`src/rtl/shooter_sprite_renderer_pkg.sv`:
```
// Purpose : shared types and constants for the sprite renderer slice.
// Latency : n/a (declarations only).
// Backpressure: n/a; holds the FSM encoding, sprite size defaults and reset position.
package shooter_sprite_renderer_pkg;

    localparam int SPRITE_W_DEF = 16;
    localparam int SPRITE_H_DEF = 16;
    localparam int COORD_W_DEF  = 10;

    // Power-up sprite position (bottom-centre of a 640x480 screen).
    localparam int RESET_POS_X = 312;
    localparam int RESET_POS_Y = 440;

    typedef enum logic [2:0] {
        ST_IDLE  = 3'd0,
        ST_FETCH = 3'd1,
        ST_LOAD  = 3'd2,
        ST_ARMED = 3'd3,
        ST_DRAW  = 3'd4
    } state_t;

endpackage

```
`src/rtl/shooter_sprite_renderer_if.sv`:
```
// Purpose : video timing, position update and sprite ROM signals of the renderer.
// Latency : n/a (wiring only).
// Backpressure: none; all signals are pixel-clock strobes or levels.
// Ports   : master = timing source / ROM side, slave = renderer.
interface shooter_sprite_renderer_if
    import shooter_sprite_renderer_pkg::*;
#(
    parameter int COORD_W  = COORD_W_DEF,
    parameter int SPRITE_W = SPRITE_W_DEF
);
    logic [COORD_W-1:0]  pix_x;
    logic                video_active;
    logic                line_start;
    logic [COORD_W-1:0]  line_y;
    logic                frame_start;
    logic [COORD_W-1:0]  pos_x;
    logic [COORD_W-1:0]  pos_y;
    logic                pos_load;
    logic [3:0]          rom_row_index;
    logic [SPRITE_W-1:0] rom_row_data;
    logic                pixel_on;

    modport master (
        output pix_x, video_active, line_start, line_y, frame_start,
        output pos_x, pos_y, pos_load, rom_row_data,
        input  rom_row_index, pixel_on
    );

    modport slave (
        input  pix_x, video_active, line_start, line_y, frame_start,
        input  pos_x, pos_y, pos_load, rom_row_data,
        output rom_row_index, pixel_on
    );
endinterface

```
`src/rtl/sprite_pos_shadow.sv`:
```
// Purpose : pending/active sprite position pair; pending follows pos_load, active follows frame_start.
// Latency : 1 cycle from pos_load/frame_start to register update.
// Backpressure: none; pos_load and frame_start together write the new position to both registers.
// Ports   : clk, reset, pos_x/pos_y/pos_load, frame_start in; active_x/active_y out.
module sprite_pos_shadow
    import shooter_sprite_renderer_pkg::*;
#(
    parameter int COORD_W = COORD_W_DEF
) (
    input  logic               clk,
    input  logic               reset,
    input  logic [COORD_W-1:0] pos_x,
    input  logic [COORD_W-1:0] pos_y,
    input  logic               pos_load,
    input  logic               frame_start,
    output logic [COORD_W-1:0] active_x,
    output logic [COORD_W-1:0] active_y
);
    logic [COORD_W-1:0] pending_x;
    logic [COORD_W-1:0] pending_y;

    always_ff @(posedge clk) begin
        if (reset) begin
            pending_x <= COORD_W'(RESET_POS_X);
            pending_y <= COORD_W'(RESET_POS_Y);
            active_x  <= COORD_W'(RESET_POS_X);
            active_y  <= COORD_W'(RESET_POS_Y);
        end else begin
            if (pos_load) begin
                pending_x <= pos_x;
                pending_y <= pos_y;
            end
            // A coincident load bypasses the pending stage so it is not lost for a frame.
            if (frame_start) begin
                active_x <= pos_load ? pos_x : pending_x;
                active_y <= pos_load ? pos_y : pending_y;
            end
        end
    end
endmodule

```
`src/rtl/shooter_sprite_renderer.sv`:
```
// Purpose : per-line sprite renderer: fetches one ROM row in hblank and shifts it out at the sprite column.
// Latency : pixel_on is registered, 1 cycle after the pix_x it belongs to.
// Backpressure: none; a new line_start aborts any line in progress, video_active low clips the draw.
// Ports   : clk, reset (sync, active-high) plus the slave side of shooter_sprite_renderer_if.
module shooter_sprite_renderer
    import shooter_sprite_renderer_pkg::*;
#(
    parameter int SPRITE_W = SPRITE_W_DEF,
    parameter int SPRITE_H = SPRITE_H_DEF,
    parameter int COORD_W  = COORD_W_DEF
) (
    input  logic                     clk,
    input  logic                     reset,
    shooter_sprite_renderer_if.slave bus
);
    localparam int CNT_W = $clog2(SPRITE_W) + 1;

    logic [COORD_W-1:0]  active_x;
    logic [COORD_W-1:0]  active_y;

    state_t              state, state_nxt;
    logic [COORD_W-1:0]  row;
    logic [COORD_W-1:0]  draw_x, draw_x_nxt;
    logic [3:0]          rom_idx_nxt;
    logic [SPRITE_W-1:0] shreg, shreg_nxt;
    logic [CNT_W-1:0]    cnt, cnt_nxt;
    logic                pix_nxt;

    sprite_pos_shadow #(.COORD_W(COORD_W)) u_shadow (
        .clk         (clk),
        .reset       (reset),
        .pos_x       (bus.pos_x),
        .pos_y       (bus.pos_y),
        .pos_load    (bus.pos_load),
        .frame_start (bus.frame_start),
        .active_x    (active_x),
        .active_y    (active_y)
    );

    always_ff @(posedge clk) begin
        if (reset) begin
            state             <= ST_IDLE;
            draw_x            <= '0;
            shreg             <= '0;
            cnt               <= '0;
            bus.rom_row_index <= '0;
            bus.pixel_on      <= 1'b0;
        end else begin
            state             <= state_nxt;
            draw_x            <= draw_x_nxt;
            shreg             <= shreg_nxt;
            cnt               <= cnt_nxt;
            bus.rom_row_index <= rom_idx_nxt;
            bus.pixel_on      <= pix_nxt;
        end
    end

    always_comb begin
        state_nxt   = state;
        draw_x_nxt  = draw_x;
        rom_idx_nxt = bus.rom_row_index;
        shreg_nxt   = shreg;
        cnt_nxt     = cnt;
        pix_nxt     = 1'b0;
        // Modular subtraction: lines above the sprite wrap to a large row and fall out of range.
        row         = bus.line_y - active_y;

        if (bus.line_start) begin
            // Evaluated identically from every state, so a late line_start simply restarts the line.
            if (row < COORD_W'(SPRITE_H)) begin
                state_nxt   = ST_FETCH;
                rom_idx_nxt = row[3:0];
                // Column is frozen here so a frame_start later in the line cannot move it.
                draw_x_nxt  = active_x;
            end else begin
                state_nxt = ST_IDLE;
            end
        end else begin
            unique case (state)
                ST_IDLE:  state_nxt = ST_IDLE;
                ST_FETCH: state_nxt = ST_LOAD;
                ST_LOAD: begin
                    shreg_nxt = bus.rom_row_data;
                    cnt_nxt   = '0;
                    state_nxt = ST_ARMED;
                end
                ST_ARMED: begin
                    if (bus.video_active && bus.pix_x == draw_x) begin
                        pix_nxt   = shreg[SPRITE_W-1];
                        shreg_nxt = shreg << 1;
                        cnt_nxt   = CNT_W'(1);
                        state_nxt = ST_DRAW;
                    end
                end
                ST_DRAW: begin
                    if (!bus.video_active) begin
                        state_nxt = ST_IDLE;
                    end else begin
                        pix_nxt   = shreg[SPRITE_W-1];
                        shreg_nxt = shreg << 1;
                        cnt_nxt   = cnt + CNT_W'(1);
                        if (cnt == CNT_W'(SPRITE_W - 1)) begin
                            state_nxt = ST_IDLE;
                        end
                    end
                end
                default: state_nxt = ST_IDLE;
            endcase
        end
    end
endmodule

```
`src/flat_wrapper.sv`:
```
// flat-port wrapper written by rule: the top's interface ports become plain ports
module shooter_sprite_renderer_flat import shooter_sprite_renderer_pkg::*;
#(
    parameter int SPRITE_W = SPRITE_W_DEF,
    parameter int SPRITE_H = SPRITE_H_DEF,
    parameter int COORD_W  = COORD_W_DEF
)
  (clk, reset, bus_pix_x, bus_video_active, bus_line_start, bus_line_y, bus_frame_start, bus_pos_x, bus_pos_y, bus_pos_load, bus_rom_row_data, bus_rom_row_index, bus_pixel_on);
  shooter_sprite_renderer_if #(.COORD_W(COORD_W), .SPRITE_W(SPRITE_W)) bus_i ();
  input  logic clk;
  input  logic reset;
  input wire logic [$bits(bus_i.pix_x)-1:0] bus_pix_x;
  input wire logic [$bits(bus_i.video_active)-1:0] bus_video_active;
  input wire logic [$bits(bus_i.line_start)-1:0] bus_line_start;
  input wire logic [$bits(bus_i.line_y)-1:0] bus_line_y;
  input wire logic [$bits(bus_i.frame_start)-1:0] bus_frame_start;
  input wire logic [$bits(bus_i.pos_x)-1:0] bus_pos_x;
  input wire logic [$bits(bus_i.pos_y)-1:0] bus_pos_y;
  input wire logic [$bits(bus_i.pos_load)-1:0] bus_pos_load;
  input wire logic [$bits(bus_i.rom_row_data)-1:0] bus_rom_row_data;
  output wire logic [$bits(bus_i.rom_row_index)-1:0] bus_rom_row_index;
  output wire logic [$bits(bus_i.pixel_on)-1:0] bus_pixel_on;
  assign bus_i.pix_x = bus_pix_x;
  assign bus_i.video_active = bus_video_active;
  assign bus_i.line_start = bus_line_start;
  assign bus_i.line_y = bus_line_y;
  assign bus_i.frame_start = bus_frame_start;
  assign bus_i.pos_x = bus_pos_x;
  assign bus_i.pos_y = bus_pos_y;
  assign bus_i.pos_load = bus_pos_load;
  assign bus_i.rom_row_data = bus_rom_row_data;
  assign bus_rom_row_index = bus_i.rom_row_index;
  assign bus_pixel_on = bus_i.pixel_on;
  shooter_sprite_renderer #(.SPRITE_W(SPRITE_W), .SPRITE_H(SPRITE_H), .COORD_W(COORD_W)) u_core (.clk(clk), .reset(reset), .bus(bus_i));
endmodule
```
`config.mk`:
```
export PLATFORM = ihp-sg13g2
export DESIGN_NAME = shooter_sprite_renderer_flat
export DESIGN_NICKNAME = d
export VERILOG_FILES = /design/src/rtl/shooter_sprite_renderer_pkg.sv /design/src/rtl/shooter_sprite_renderer_if.sv /design/src/rtl/sprite_pos_shadow.sv /design/src/rtl/shooter_sprite_renderer.sv /design/src/flat_wrapper.sv
export SDC_FILE = /design/constraint.sdc
export NUM_CORES = 1
export LEC_CHECK = 0
export BUFFER_PORTS_ARGS = -buffer_cell sg13g2_buf_4
export CORE_MARGIN = 24
export CORE_UTILIZATION = 52
export CTS_BUF_LIST = sg13g2_buf_16
export DETAILED_ROUTE_END_ITERATION = 8
export GPL_TIMING_DRIVEN = 0
export HOLD_SLACK_MARGIN = 0.05
export PLACE_DENSITY = 0.78
export SLEW_MARGIN = 10
export SYNTH_ARGS = -nofsm -noshare
export SYNTH_HDL_FRONTEND = slang
export SYNTH_SLANG_ARGS = --single-unit
```
`constraint.sdc`:
```
create_clock -name clk -period 1.67 [get_ports clk]
set_clock_uncertainty 0.05 [all_clocks]
set_input_delay 0.2505 -clock clk [delete_from_list [all_inputs] [get_ports clk]]
set_output_delay 0.2505 -clock clk [all_outputs]
set_load 0.01 [all_outputs]
```
# Yosys cells after proc, flatten, opt, wreduce, memory -nomap -nowiden
# Index checks and enable logic that the tools add are counted.
[classes] bitwise=1 div=0 add_sub_neg=2 eq_ne=10 reduce_logical=6 n_lt_le_gt_ge=1 muxes=17 shift=0 multipliers=0
[op_table] op="case mux 16 bit (3 select lines)" n=1
[op_table] op="2-to-1 mux 16 bit" n=2
[op_table] op="2-to-1 mux 10 bit" n=2
[op_table] op="case mux 5 bit (3 select lines)" n=1
[op_table] op="2-to-1 mux 3 bit" n=4
[op_table] op="case mux 3 bit (4 select lines)" n=1
[op_table] op="== test 10 bit" n=1
[op_table] op="less-than comparator 10 x 5 -> 1 bit (second input constant)" n=1
[op_table] op="2-to-1 mux 5 bit" n=2
[op_table] op="subtractor 10 bit" n=1
[op_table] op="== test 3 x 2 -> 1 bit (second input constant)" n=2
[op_table] op="adder 5 x 1 -> 5 bit (second input constant)" n=1
[op_table] op="== test 5 x 4 -> 1 bit (second input constant)" n=1
[op_table] op="!= test 4 x 3 -> 1 bit (second input constant)" n=1
[op_table] op="AND reduction 2 bit" n=2
[op_table] op="AND reduction 4 bit" n=1
[op_table] op="== test 3 x 1 -> 1 bit (second input constant)" n=1
[op_table] op="== test 3 bit (second input constant)" n=1
[op_table] op="2-to-1 mux 1 bit" n=3
[op_table] op="!= test 3 x 2 -> 1 bit (second input constant)" n=1
[op_table] op="nonzero test 3 bit" n=1
[op_table] op="!= test 2 x 1 -> 1 bit (second input constant)" n=1
[op_table] op="!= test 2 bit (second input constant)" n=1
[op_table] op="case mux 1 bit (2 select lines)" n=1
[op_table] op="other kinds (3)" n=3
[word_totals] rom_bits=0 elab_cells=47 inputBits=62 memories=0 mem_bits_rw=0 output_inout_bits=5 register_bits=79 latch_bits=0

# Depth between registers and ports, before layout
# Gate-level depths: netlist of the first run.
[depth] word_depth=5 mapped_depth=11 depth_no_buf=8

# Modules after synthesis
# Synthesis of the first run repeated with hierarchy kept, for this count alone.
[unflattened] cells_unflattened=480 hier_area_um2=7888.8
[by_module_without_submodules] mod="shooter_sprite_renderer" area_each_um2=4626.5 cells_each=326 n_inst=1 seq_area_each_um2=1910.6
[by_module_without_submodules] mod="sprite_pos_shadow" area_each_um2=3262.3 cells_each=154 n_inst=1 seq_area_each_um2=1959.6

# Worst setup path after synthesis of the first run
# No wires, ideal clock.
[synth_timing] path_type="input-to-reg" from="in bus_line_y[1]" to="reg u_core.draw_x[3]" setup_ps=126 slack_ps=-22 t_arrival_ps=1516 required_time_ps=1494 path_buffers=3 path_stages=11 cell_sequence="nand2b_1 a221oi_1 o21ai_1 a21o_1 buf_8 and4_1 or4_2 buf_2 buf_4 o21ai_1 a21oi_1"
[synth_via] elab_chain_cells=3
[synth_rtl] element="start: declaration" line_no="flat_wrapper.sv:15" source="input wire logic [$bits(bus_i.line_y)-1:0] bus_line_y;"
[synth_rtl] element="subtractor 10 bit" line_no="shooter_sprite_renderer.sv:66" source="row = bus.line_y - active_y;"
[synth_rtl] element="less-than comparator 10 x 5 -> 1 bit" line_no="shooter_sprite_renderer.sv:70" source="if (row < COORD_W'(SPRITE_H)) begin"
[synth_rtl] element="AND reduction 2 bit (no source line)"
[synth_rtl] element="end signal: assignment" line_no="shooter_sprite_renderer.sv:50" source="draw_x <= draw_x_nxt;"
[synth_rtl] element="end: declaration" line_no="shooter_sprite_renderer.sv:23" source="logic [COORD_W-1:0] draw_x, draw_x_nxt;"
# No other way between the ends.
# A chain may end at the register's enable or synchronous reset.

# Final worst setup path of the first run
[layout_timing] from="reg u_core.u_shadow.active_y[1]" to="reg, netlist name u_core.bus.rom_row_index[3]"
[layout_via] elab_chain_cells=3
[layout_rtl] element="start: declaration" line_no="sprite_pos_shadow.sv:17" source="output logic [COORD_W-1:0] active_y"
[layout_rtl] element="start signal: assignment" line_no="sprite_pos_shadow.sv:27" source="active_y <= COORD_W'(RESET_POS_Y);"
[layout_rtl] element="start signal: assignment" line_no="sprite_pos_shadow.sv:36" source="active_y <= pos_load ? pos_y : pending_y;"
[layout_rtl] element="subtractor 10 bit (*)" line_no="shooter_sprite_renderer.sv:66"
[layout_rtl] element="less-than comparator 10 x 5 -> 1 bit" line_no="shooter_sprite_renderer.sv:70"
[layout_rtl] element="AND reduction 2 bit (no source line)"
# Mark *: on every way between the ends. The rest lies on a longest branch, timed or not.

==> flow_summary.toml, run 1 <==
[power_and_ir_drop]
peakVddDrop_v = 0.00560
powerDensity_nw_per_um2 = 494
leakage_nw = 322
power_mw = 5.14

[final_layout]
nNetsFinal = 710
drive_gt1_share_pct = 17.6
fill_cells = 602
final_util_pct = 73.3
antenna_cells = 0
syn2layout_area_growth_pct = 36.1
fin_cells = 647
finish.instance_area_um2 = 10400
seqCellArea_um2 = 3870
multi_input_area_um2 = 3490

[drt]
vias = 3652
detail_route.first_pass.iterations = 4
drt_iter0_drc = 202
metal3WireLength_um = 6530
drt_wl_total_um = 15900
metal2_length_um = 8920
route.detailed.drc = 0
via_per_inst = 5.64
wl_metal4_um = 473
antenna_left = 0
routedWlPerCell_um = 24.6

[sta]
finalCritPeriodShare_pct = 110
setup_viol = 15
drv_fanout = 1
fmax_mhz = 542
tightest_slew_ps = 246
layout_setup_ws_ps = -174
drv_slew = 0
period_needed_ps = 1840
slew_headroom_pct = 90.2
hold_violations = 0
rsz0062_at_grt = "yes"

[clock_tree]
insertion_delay_ps = 210
clockBufferDepth = 2
numCtsBuffers = 17
cts_root_buffer = "buf_16"
clkSinkCount = 79
tritoncts = "built"
cts.clk_slew.worst_paths_ps = 20
htreeDepth = 4
holdBufCountCts = 0

[synthesis]
ys_ff_latch = 79
yosysMostFrequentCell = "dfrbpq_1"
syn_area_um2 = 7640
synth-main-ff-cell = "dfrbpq_1"
ys_seq_area_share_pct = 50.7
synth_top_area_share_pct = 50.7
synthTopCellsByArea = "dfrbpq_1, mux2_1, nor2_1"
ys_top_cells_by_count = "dfrbpq_1, nor2_1, a21oi_1"
yosysWarnings = 1
yosysUniqueCellTypes = 33
syn_inst = 446
syn_area_per_cell_um2 = 17.1
yosysTopAreaCell = "dfrbpq_1"

[global_route]
grt_start_max_net_pins = 17
grt_pass1_vias = 3784
grt_overflow = 0
grt_pass1_wl_um = 25100
antenna_found_initial = 0
groute.usage.overall_pct = 7.75
grt-busiest-layer = "Metal2"
grtUsagemetal3_pct = 11.2
use_metal2_pct = 20.6
grt.metal4_usage_pct = 0.283

[die]
core_um2 = 14200
die_area_um2 = 28600
die_w_um = 169
start_util_pct = 53.9
num_rows = 31
ios = 67
taps = 0
die_h_um = 169

[placed_design]
place_inst = 608
port_buffers = 62
gp_congestion = 0.522
hpwlAfterDp_um = 12400
postPlaceCellArea_um2 = 9310
pre_cts_slack_ps = -514

[setup_path]
r2r_start = "u_core.u_shadow.active_y[1]"
reg2reg_slack_ps = -170
crit_fanout = 8
endpoint = "u_core.bus.rom_row_index[3]"
end_kind = "register"
required_ps = 1710
crit_type = "reg2reg"
r2r-end = "u_core.bus.rom_row_index[3]"
slowest_stage = "or4_2"
cp_slowest_stage_delay_ps = 310
critPathArrivalTime_ps = 1880
r2r_cells = 10
startpoint = "u_core.u_shadow.active_y[1]"
worstPathCellList = "nand2b_2 -> a221oi_1 -> o21ai_1 -> a21o_1 -> and4_2 -> or4_2 -> buf_16 -> buf_16 -> o21ai_1 -> a21oi_1"
critPathLaunchType = "register"

[outcome]
outcome = "finished, violations left"
violations = "max-fanout violations, negative setup slack"

[job]
drv_cap = 0

[min_path]
hold_class = "in2reg"
==> metal layers <==
layer / part of all wire [%] / vias to the layer above
Metal1: - / 1913
Metal2: 56 / 1660
Metal3: 41 / 79
Metal4: 3.0 / 0
Metal5: 0 / -
==> worst min-delay path by stage <==
stage	end	slack, ps	start	cells past startpoint
after floorplan	u_core.state[1]	210	u_core.state[1]	1
after global placement	u_core.bus.pixel_on	220	u_core.shreg[15]	2
after detailed placement	u_core.bus.pixel_on	230	u_core.shreg[15]	2
after CTS	u_core.shreg[0]	170	bus_rom_row_data[0]	3
after global routing	u_core.shreg[0]	160	bus_rom_row_data[0]	3
final	u_core.shreg[0]	190	bus_rom_row_data[0]	3
==> stage by stage <==
stage	hold slack (ps)	TNS, ps
finish	188	-2200
floorplan	206	-2.70
CTS	168	-1660
global placement	221	-5840
global route	165	-3550
detailed placement	226	-9400
==> layout by cell type, fill, tap and decap left out, drive strengths merged, types with 5 or more instances in the layout <==
master and n:
a21oi 43, xnor2 17, nand2b 19, nand3 16, inv 6, a22oi 5
tiehi 79, nor3 19, a21o 6, dfrbpq 79, mux2 37, nor2b 42
or2 12, buf 154, nand4 6, nand2 11, nor2 54, o21ai 23
==> critical path: cells and delay by family, from the launching register on <==
family	cells	cell delay, ps
flops	1	190
compound gates	5	740
buf+inv	2	180
simple gates	3	550
==> registers in the layout (all words and copies together), names as in the netlist, 4 cells and up <==
name and count:
u_core.bus.rom_row_index 4, u_core.cnt 5, u_core.draw_x 10, u_core.shreg 16
u_core.u_shadow.active_x 10, u_core.u_shadow.active_y 10, u_core.u_shadow.pending_x 10, u_core.u_shadow.pending_y 10
==> kinds of logic after synthesis <==
family                 share of synthesized area (%)
AND/OR/NAND/NOR                                 22.5
AO/OA/AOI/OAI                                   10.1
buffers and inverters                           4.40
multiplexers                                    8.79
other                                         0.0950
XOR/XNOR                                        3.42
flip-flops                                      50.7
==> repair_timing <==
item                                    in CTS  in global routing
pin swaps                                   20                 28
resized for setup                           16                 20
endpoints found under the setup margin      28                 31
setup buffers                               13                 11
==> where the power goes <==
group	internal, mW	switching [mW]	total (mW)
clock	1.47	0.601	2.07
combinational	0.243	0.203	0.446
sequential	2.60	0.0215	2.62
==> layout make-up <==
class                      instances  area share [%]
tie                               79            5.51
timing repair buffer             108            13.1
buffer                            29            2.91
multi-input combinational        329            33.5
clock buffer                      17            7.42
inverter                           5           0.262
clock inverter                     1          0.0524
sequential                        79            37.3
No activity file was read; power rests on OpenSTA's default activity.
==> inputs of run 2 (changes only) <==
--- a/config.mk
+++ b/config.mk
@@ -5,15 +5,17 @@
 export SDC_FILE = /design/constraint.sdc
 export NUM_CORES = 1
 export LEC_CHECK = 0
-export BUFFER_PORTS_ARGS = -buffer_cell sg13g2_buf_4
 export CORE_MARGIN = 24
-export CORE_UTILIZATION = 52
+export CORE_UTILIZATION = 56
 export CTS_BUF_LIST = sg13g2_buf_16
 export DETAILED_ROUTE_END_ITERATION = 8
+export DONT_BUFFER_PORTS = 1
 export GPL_TIMING_DRIVEN = 0
 export HOLD_SLACK_MARGIN = 0.05
-export PLACE_DENSITY = 0.78
+export PLACE_DENSITY = 0.77
+export SKIP_CTS_REPAIR_TIMING = 1
 export SLEW_MARGIN = 10
 export SYNTH_ARGS = -nofsm -noshare
 export SYNTH_HDL_FRONTEND = slang
 export SYNTH_SLANG_ARGS = --single-unit
+export TNS_END_PERCENT = 1
==> flow_summary.toml, run 2 (synthesized netlist as in run 1, its figures left out) <==
[power_and_ir_drop]
p_int_mw = 4.24
netSwitchingPower_mw = 0.783
p_clk_share_pct = 40.9
peakVddDrop_v = 0.0121
powerDensity_nw_per_um2 = 536
p_seq_share_pct = 52.2
power_mw = 5.02
switching_share_pct = 15.6
leakage_nw = 299
comb_power_share_pct = 6.9

[clock_tree]
cts_root_buffer = "buf_16"
tritoncts = "built"
numCtsBuffers = 17
htreeDepth = 4
insertion_delay_ps = 210
clockBufferDepth = 2
clkSinkCount = 79
cts.clk_slew.worst_paths_ps = 20

[sta]
finalCritPeriodShare_pct = 112
rsz0062_at_grt = "yes"
period_needed_ps = 1880
fmax_mhz = 533
drv_fanout = 1
tightest_slew_ps = 269
hold_violations = 0
layout_setup_ws_ps = -207
drv_slew = 0
setup_viol = 15
slew_headroom_pct = 89.3

[final_layout]
drive_gt1_share_pct = 7.83
final_util_pct = 70.9
nNetsFinal = 638
antenna_cells = 0
largest_reg_flops = 16
finish.instance_area_um2 = 9380
regMostFlops = "u_core.shreg"
syn2layout_area_growth_pct = 22.8
layout_common_cells = "tiehi, dfrbpq_1, nor2_1, buf_1"
final_common_cell = "tiehi"

[global_route]
grt_pass1_wl_um = 22400
grt_overflow = 0
grt_pass1_vias = 3470
grt_start_max_net_pins = 17
groute.usage.overall_pct = 7.47
antenna_found_initial = 0

[placed_design]
pre_cts_slack_ps = -424
gp_congestion = 0.492
hpwlAfterDp_um = 11500
postPlaceCellArea_um2 = 8410
port_buffers = 0

[setup_path]
crit_fanout = 8
required_ps = 1700
worstPathCellList = "nand2b_1 -> a221oi_1 -> o21ai_1 -> a21o_1 -> and4_2 -> or4_2 -> buf_8 -> buf_16 -> buf_16 -> o21ai_1 -> a21oi_1"
cp_slowest_stage_delay_ps = 260
critPathLaunchType = "register"
end_kind = "register"
slowest_stage = "or4_2"
crit_type = "reg2reg"
critPathArrivalTime_ps = 1910

[die]
taps = 0
die_w_um = 165
ios = 67
die_area_um2 = 27200
num_rows = 30
die_h_um = 165
start_util_pct = 57.7
core_um2 = 13200

[min_path]
hold_class = "in2reg"

[drt]
detail_route.first_pass.iterations = 4
routedWlPerCell_um = 25.0
antenna_left = 0
route.detailed.drc = 0
vias = 3282
drt_wl_total_um = 14400
drt_iter0_drc = 154
via_per_inst = 5.71

[outcome]
outcome = "finished, violations left"
violations = "max-fanout violations, negative setup slack"

[job]
drv_cap = 0
==> run 2: cell count changes in the layout (fill, tap and decap cells not counted), moves of 2 or more <==
cell,change
buf_1,-10
a21oi_2,-2
buf_4,-63
a21oi_1,+2
==> run 2: critical path: cells and delay by family, from the launching register on <==
kind                   cells  cell delay, ps
buffers and inverters      3             240
AO/OA/AOI/OAI              5             780
AND/OR/NAND/NOR            3             490
flip-flops                 1             190
==> run 2: power groups by stage <==
stage / logic, mW / registers [mW] / clock network (mW)
floorplan: 0.261 / 2.63 / 0
global placement: 0.301 / 2.64 / 0
detailed placement: 0.321 / 2.64 / 0
CTS: 0.323 / 2.62 / 2.08
global route: 0.385 / 2.62 / 2.15
finish: 0.349 / 2.62 / 2.05
==> run 2: metal layers <==
layer / routed length, um / vias to the layer above / global-route usage [%]
Metal1: - / 1767 / -
Metal2: 7930 / 1465 / 19.2
Metal3: 6140 / 48 / 11.5
Metal4: 278 / 2 / 0.0844
Metal5: 26 / - / 0
==> run 2: layout make-up <==
class	instances	area, um^2
buffer	30	327
clock buffer	17	771
clock inverter	1	5.44
fill	622	3850
inverter	5	27.2
multi-input combinational	329	3440
sequential	79	3870
tie	79	573
timing repair buffer	35	356
==> run 2: stage by stage <==
stage,hold WS [ps],instances,TNS (ps)
6_report,120,575,-2640
5_1_grt,124,575,-4310
4_1_cts,106,564,-6130
3_5_place_dp,225,546,-5970
3_3_place_gp,224,524,-3080
2_1_floorplan,206,524,-2.70
==> run 2: worst paths after layout <==
kind	from	endpoint	slack (ps)	depth (start not counted)
setup / recovery	u_core.u_shadow.active_y[1]	u_core.bus.rom_row_index[2]	-210	11
hold / removal	bus_video_active	u_core.bus.pixel_on	120	2
setup reg to reg	u_core.u_shadow.active_y[1]	u_core.bus.rom_row_index[2]	-210	11
hold reg to reg	u_core.shreg[15]	u_core.bus.pixel_on	240	2
==> inputs of run 3 (changes only) <==
--- a/config.mk
+++ b/config.mk
@@ -7,7 +7,6 @@
 export LEC_CHECK = 0
 export CORE_MARGIN = 24
 export CORE_UTILIZATION = 56
-export CTS_BUF_LIST = sg13g2_buf_16
 export DETAILED_ROUTE_END_ITERATION = 8
 export DONT_BUFFER_PORTS = 1
 export GPL_TIMING_DRIVEN = 0
==> constraint.sdc (replaced) <==
create_clock -name clk -period 1.67 [get_ports clk]
set_clock_uncertainty 0.05 [all_clocks]
set_input_delay 0 -clock clk [delete_from_list [all_inputs] [get_ports clk]]
set_output_delay 0 -clock clk [all_outputs]
set_load 0.01 [all_outputs]
==> flow_summary.toml, run 3 (synthesized netlist as in run 1, its figures left out) <==
[min_path]
worstHoldStart = "bus_pix_x[4]"
worstHoldPathCells = 6
holdPathEnd = "u_core.state[2]"
hold_class = "in2reg"

[sta]
slew_headroom_pct = 90.4
fmax_mhz = 541
setup_viol = 15
hold_violations = 0
rsz0062_at_grt = "yes"
finalCritPeriodShare_pct = 111
tightest_slew_ps = 242
drv_slew = 0
drv_fanout = 1
layout_setup_ws_ps = -179
period_needed_ps = 1850

[placed_design]
hpwlAfterDp_um = 11600
gp_congestion = 0.499
port_buffers = 0
postPlaceCellArea_um2 = 8360
pre_cts_slack_ps = -431
place_inst = 546

[global_route]
grt_pass1_vias = 3411
grt_pass1_wl_um = 22500
groute.usage.overall_pct = 7.47
antenna_found_initial = 0
grt_overflow = 0
grt_start_max_net_pins = 17

[final_layout]
antenna_cells = 0
nNetsFinal = 693
largest_reg_flops = 16
final_common_cell = "tiehi"
seqCellArea_um2 = 3870
finish.instance_area_um2 = 9840
fin_cells = 630
multi_input_area_um2 = 3460
layout_common_cells = "tiehi, dfrbpq_1, nor2_1, dlygate4sd3_1, buf_1"
syn2layout_area_growth_pct = 28.8
fill_cells = 550
drive_gt1_share_pct = 7.30
regMostFlops = "u_core.shreg"

[clock_tree]
insertion_delay_ps = 330
cts_root_buffer = "buf_4"
clockBufferDepth = 2
tritoncts = "built"
numCtsBuffers = 17
cts.clk_slew.worst_paths_ps = 30
htreeDepth = 4
clkSinkCount = 79

[drt]
detail_route.first_pass.iterations = 4
drt_wl_total_um = 15500
route.detailed.drc = 0
routedWlPerCell_um = 24.5
antenna_left = 0
drt_iter0_drc = 188
via_per_inst = 5.56
vias = 3500

[die]
core_um2 = 13200
ios = 67
start_util_pct = 57.7
die_h_um = 165
num_rows = 30
die_area_um2 = 27200
taps = 0
die_w_um = 165

[outcome]
violations = "max-fanout violations, negative setup slack"
outcome = "finished, violations left"

[setup_path]
r2r-end = "u_core.bus.rom_row_index[1]"
crit_type = "reg2reg"
reg2reg_slack_ps = -180
r2r_start = "u_core.u_shadow.active_y[1]"
r2r_cells = 12
critPathArrivalTime_ps = 2010
crit_fanout = 8
required_ps = 1830
critPathLaunchType = "register"
end_kind = "register"

[power_and_ir_drop]
powerDensity_nw_per_um2 = 431
peakVddDrop_v = 0.00880
leakage_nw = 287
power_mw = 4.24

[job]
drv_cap = 0
run 3: cell count changes in the layout (fill, tap and decap cells not counted), sizes merged:
cell         before  now
dlygate4sd3       0   54
buf              82   83
run 3: worst max-delay path by stage:
| stage | from | endpoint | slack (ps) |
|---|---|---|---|
| floorplan | u_core.u_shadow.active_y[1] | u_core.draw_x[3] | 10 |
| global placement | u_core.u_shadow.active_y[1] | u_core.draw_x[5] | -210 |
| detailed placement | u_core.u_shadow.active_y[0] | u_core.draw_x[2] | -430 |
| CTS | u_core.u_shadow.active_y[0] | u_core.draw_x[2] | -460 |
| global route | u_core.u_shadow.active_y[1] | u_core.bus.rom_row_index[1] | -300 |
| finish | u_core.u_shadow.active_y[1] | u_core.bus.rom_row_index[1] | -180 |
run 3: critical path, stage by stage (launching register included):
cell	delay, ps
dfrbpq_2	190
nand2b_1	100
a221oi_1	150
buf_2	130
o21ai_1	100
buf_1	100
nand2_2	30
mux2_1	170
or4_2	320
buf_8	110
buf_16	70
o21ai_1	110
a21oi_1	80
run 3: area by class of cell:
| cell class | instances | share of cell area [%] |
|---|---|---|
| timing repair buffer | 91 | 12.5 |
| sequential | 79 | 39.4 |
| clock inverter | 1 | 0.0553 |
| multi-input combinational | 329 | 35.1 |
| clock buffer | 17 | 3.98 |
| inverter | 5 | 0.277 |
| buffer | 29 | 2.86 |
| tie | 79 | 5.83 |
run 3: per-stage QoR:
step           utilization [%]  TNS (ps)  hold WS (ps)
2_1_floorplan                -         0          63.9
3_3_place_gp              62.0     -2790          77.5
3_5_place_dp              63.2     -6110          78.9
4_1_cts                   66.2     -6710          -269
5_1_grt                   74.4     -4140          52.5
6_report                  74.4     -2000          46.2
run 3: where the power goes:
group | internal (mW) | switching [mW]
Combinational | 0.239 | 0.189
Clock | 0.723 | 0.475
Sequential | 2.59 | 0.0227
run 3: per-layer routing:
metal	routed length [um]	up-vias	GRT usage (%)	part of all wire [%]
Metal5	0	-	0	0
Metal3	6030	43	10.8	39
Metal4	209	0	0	1.4
Metal2	9220	1583	20.1	60
Metal1	-	1874	-	-
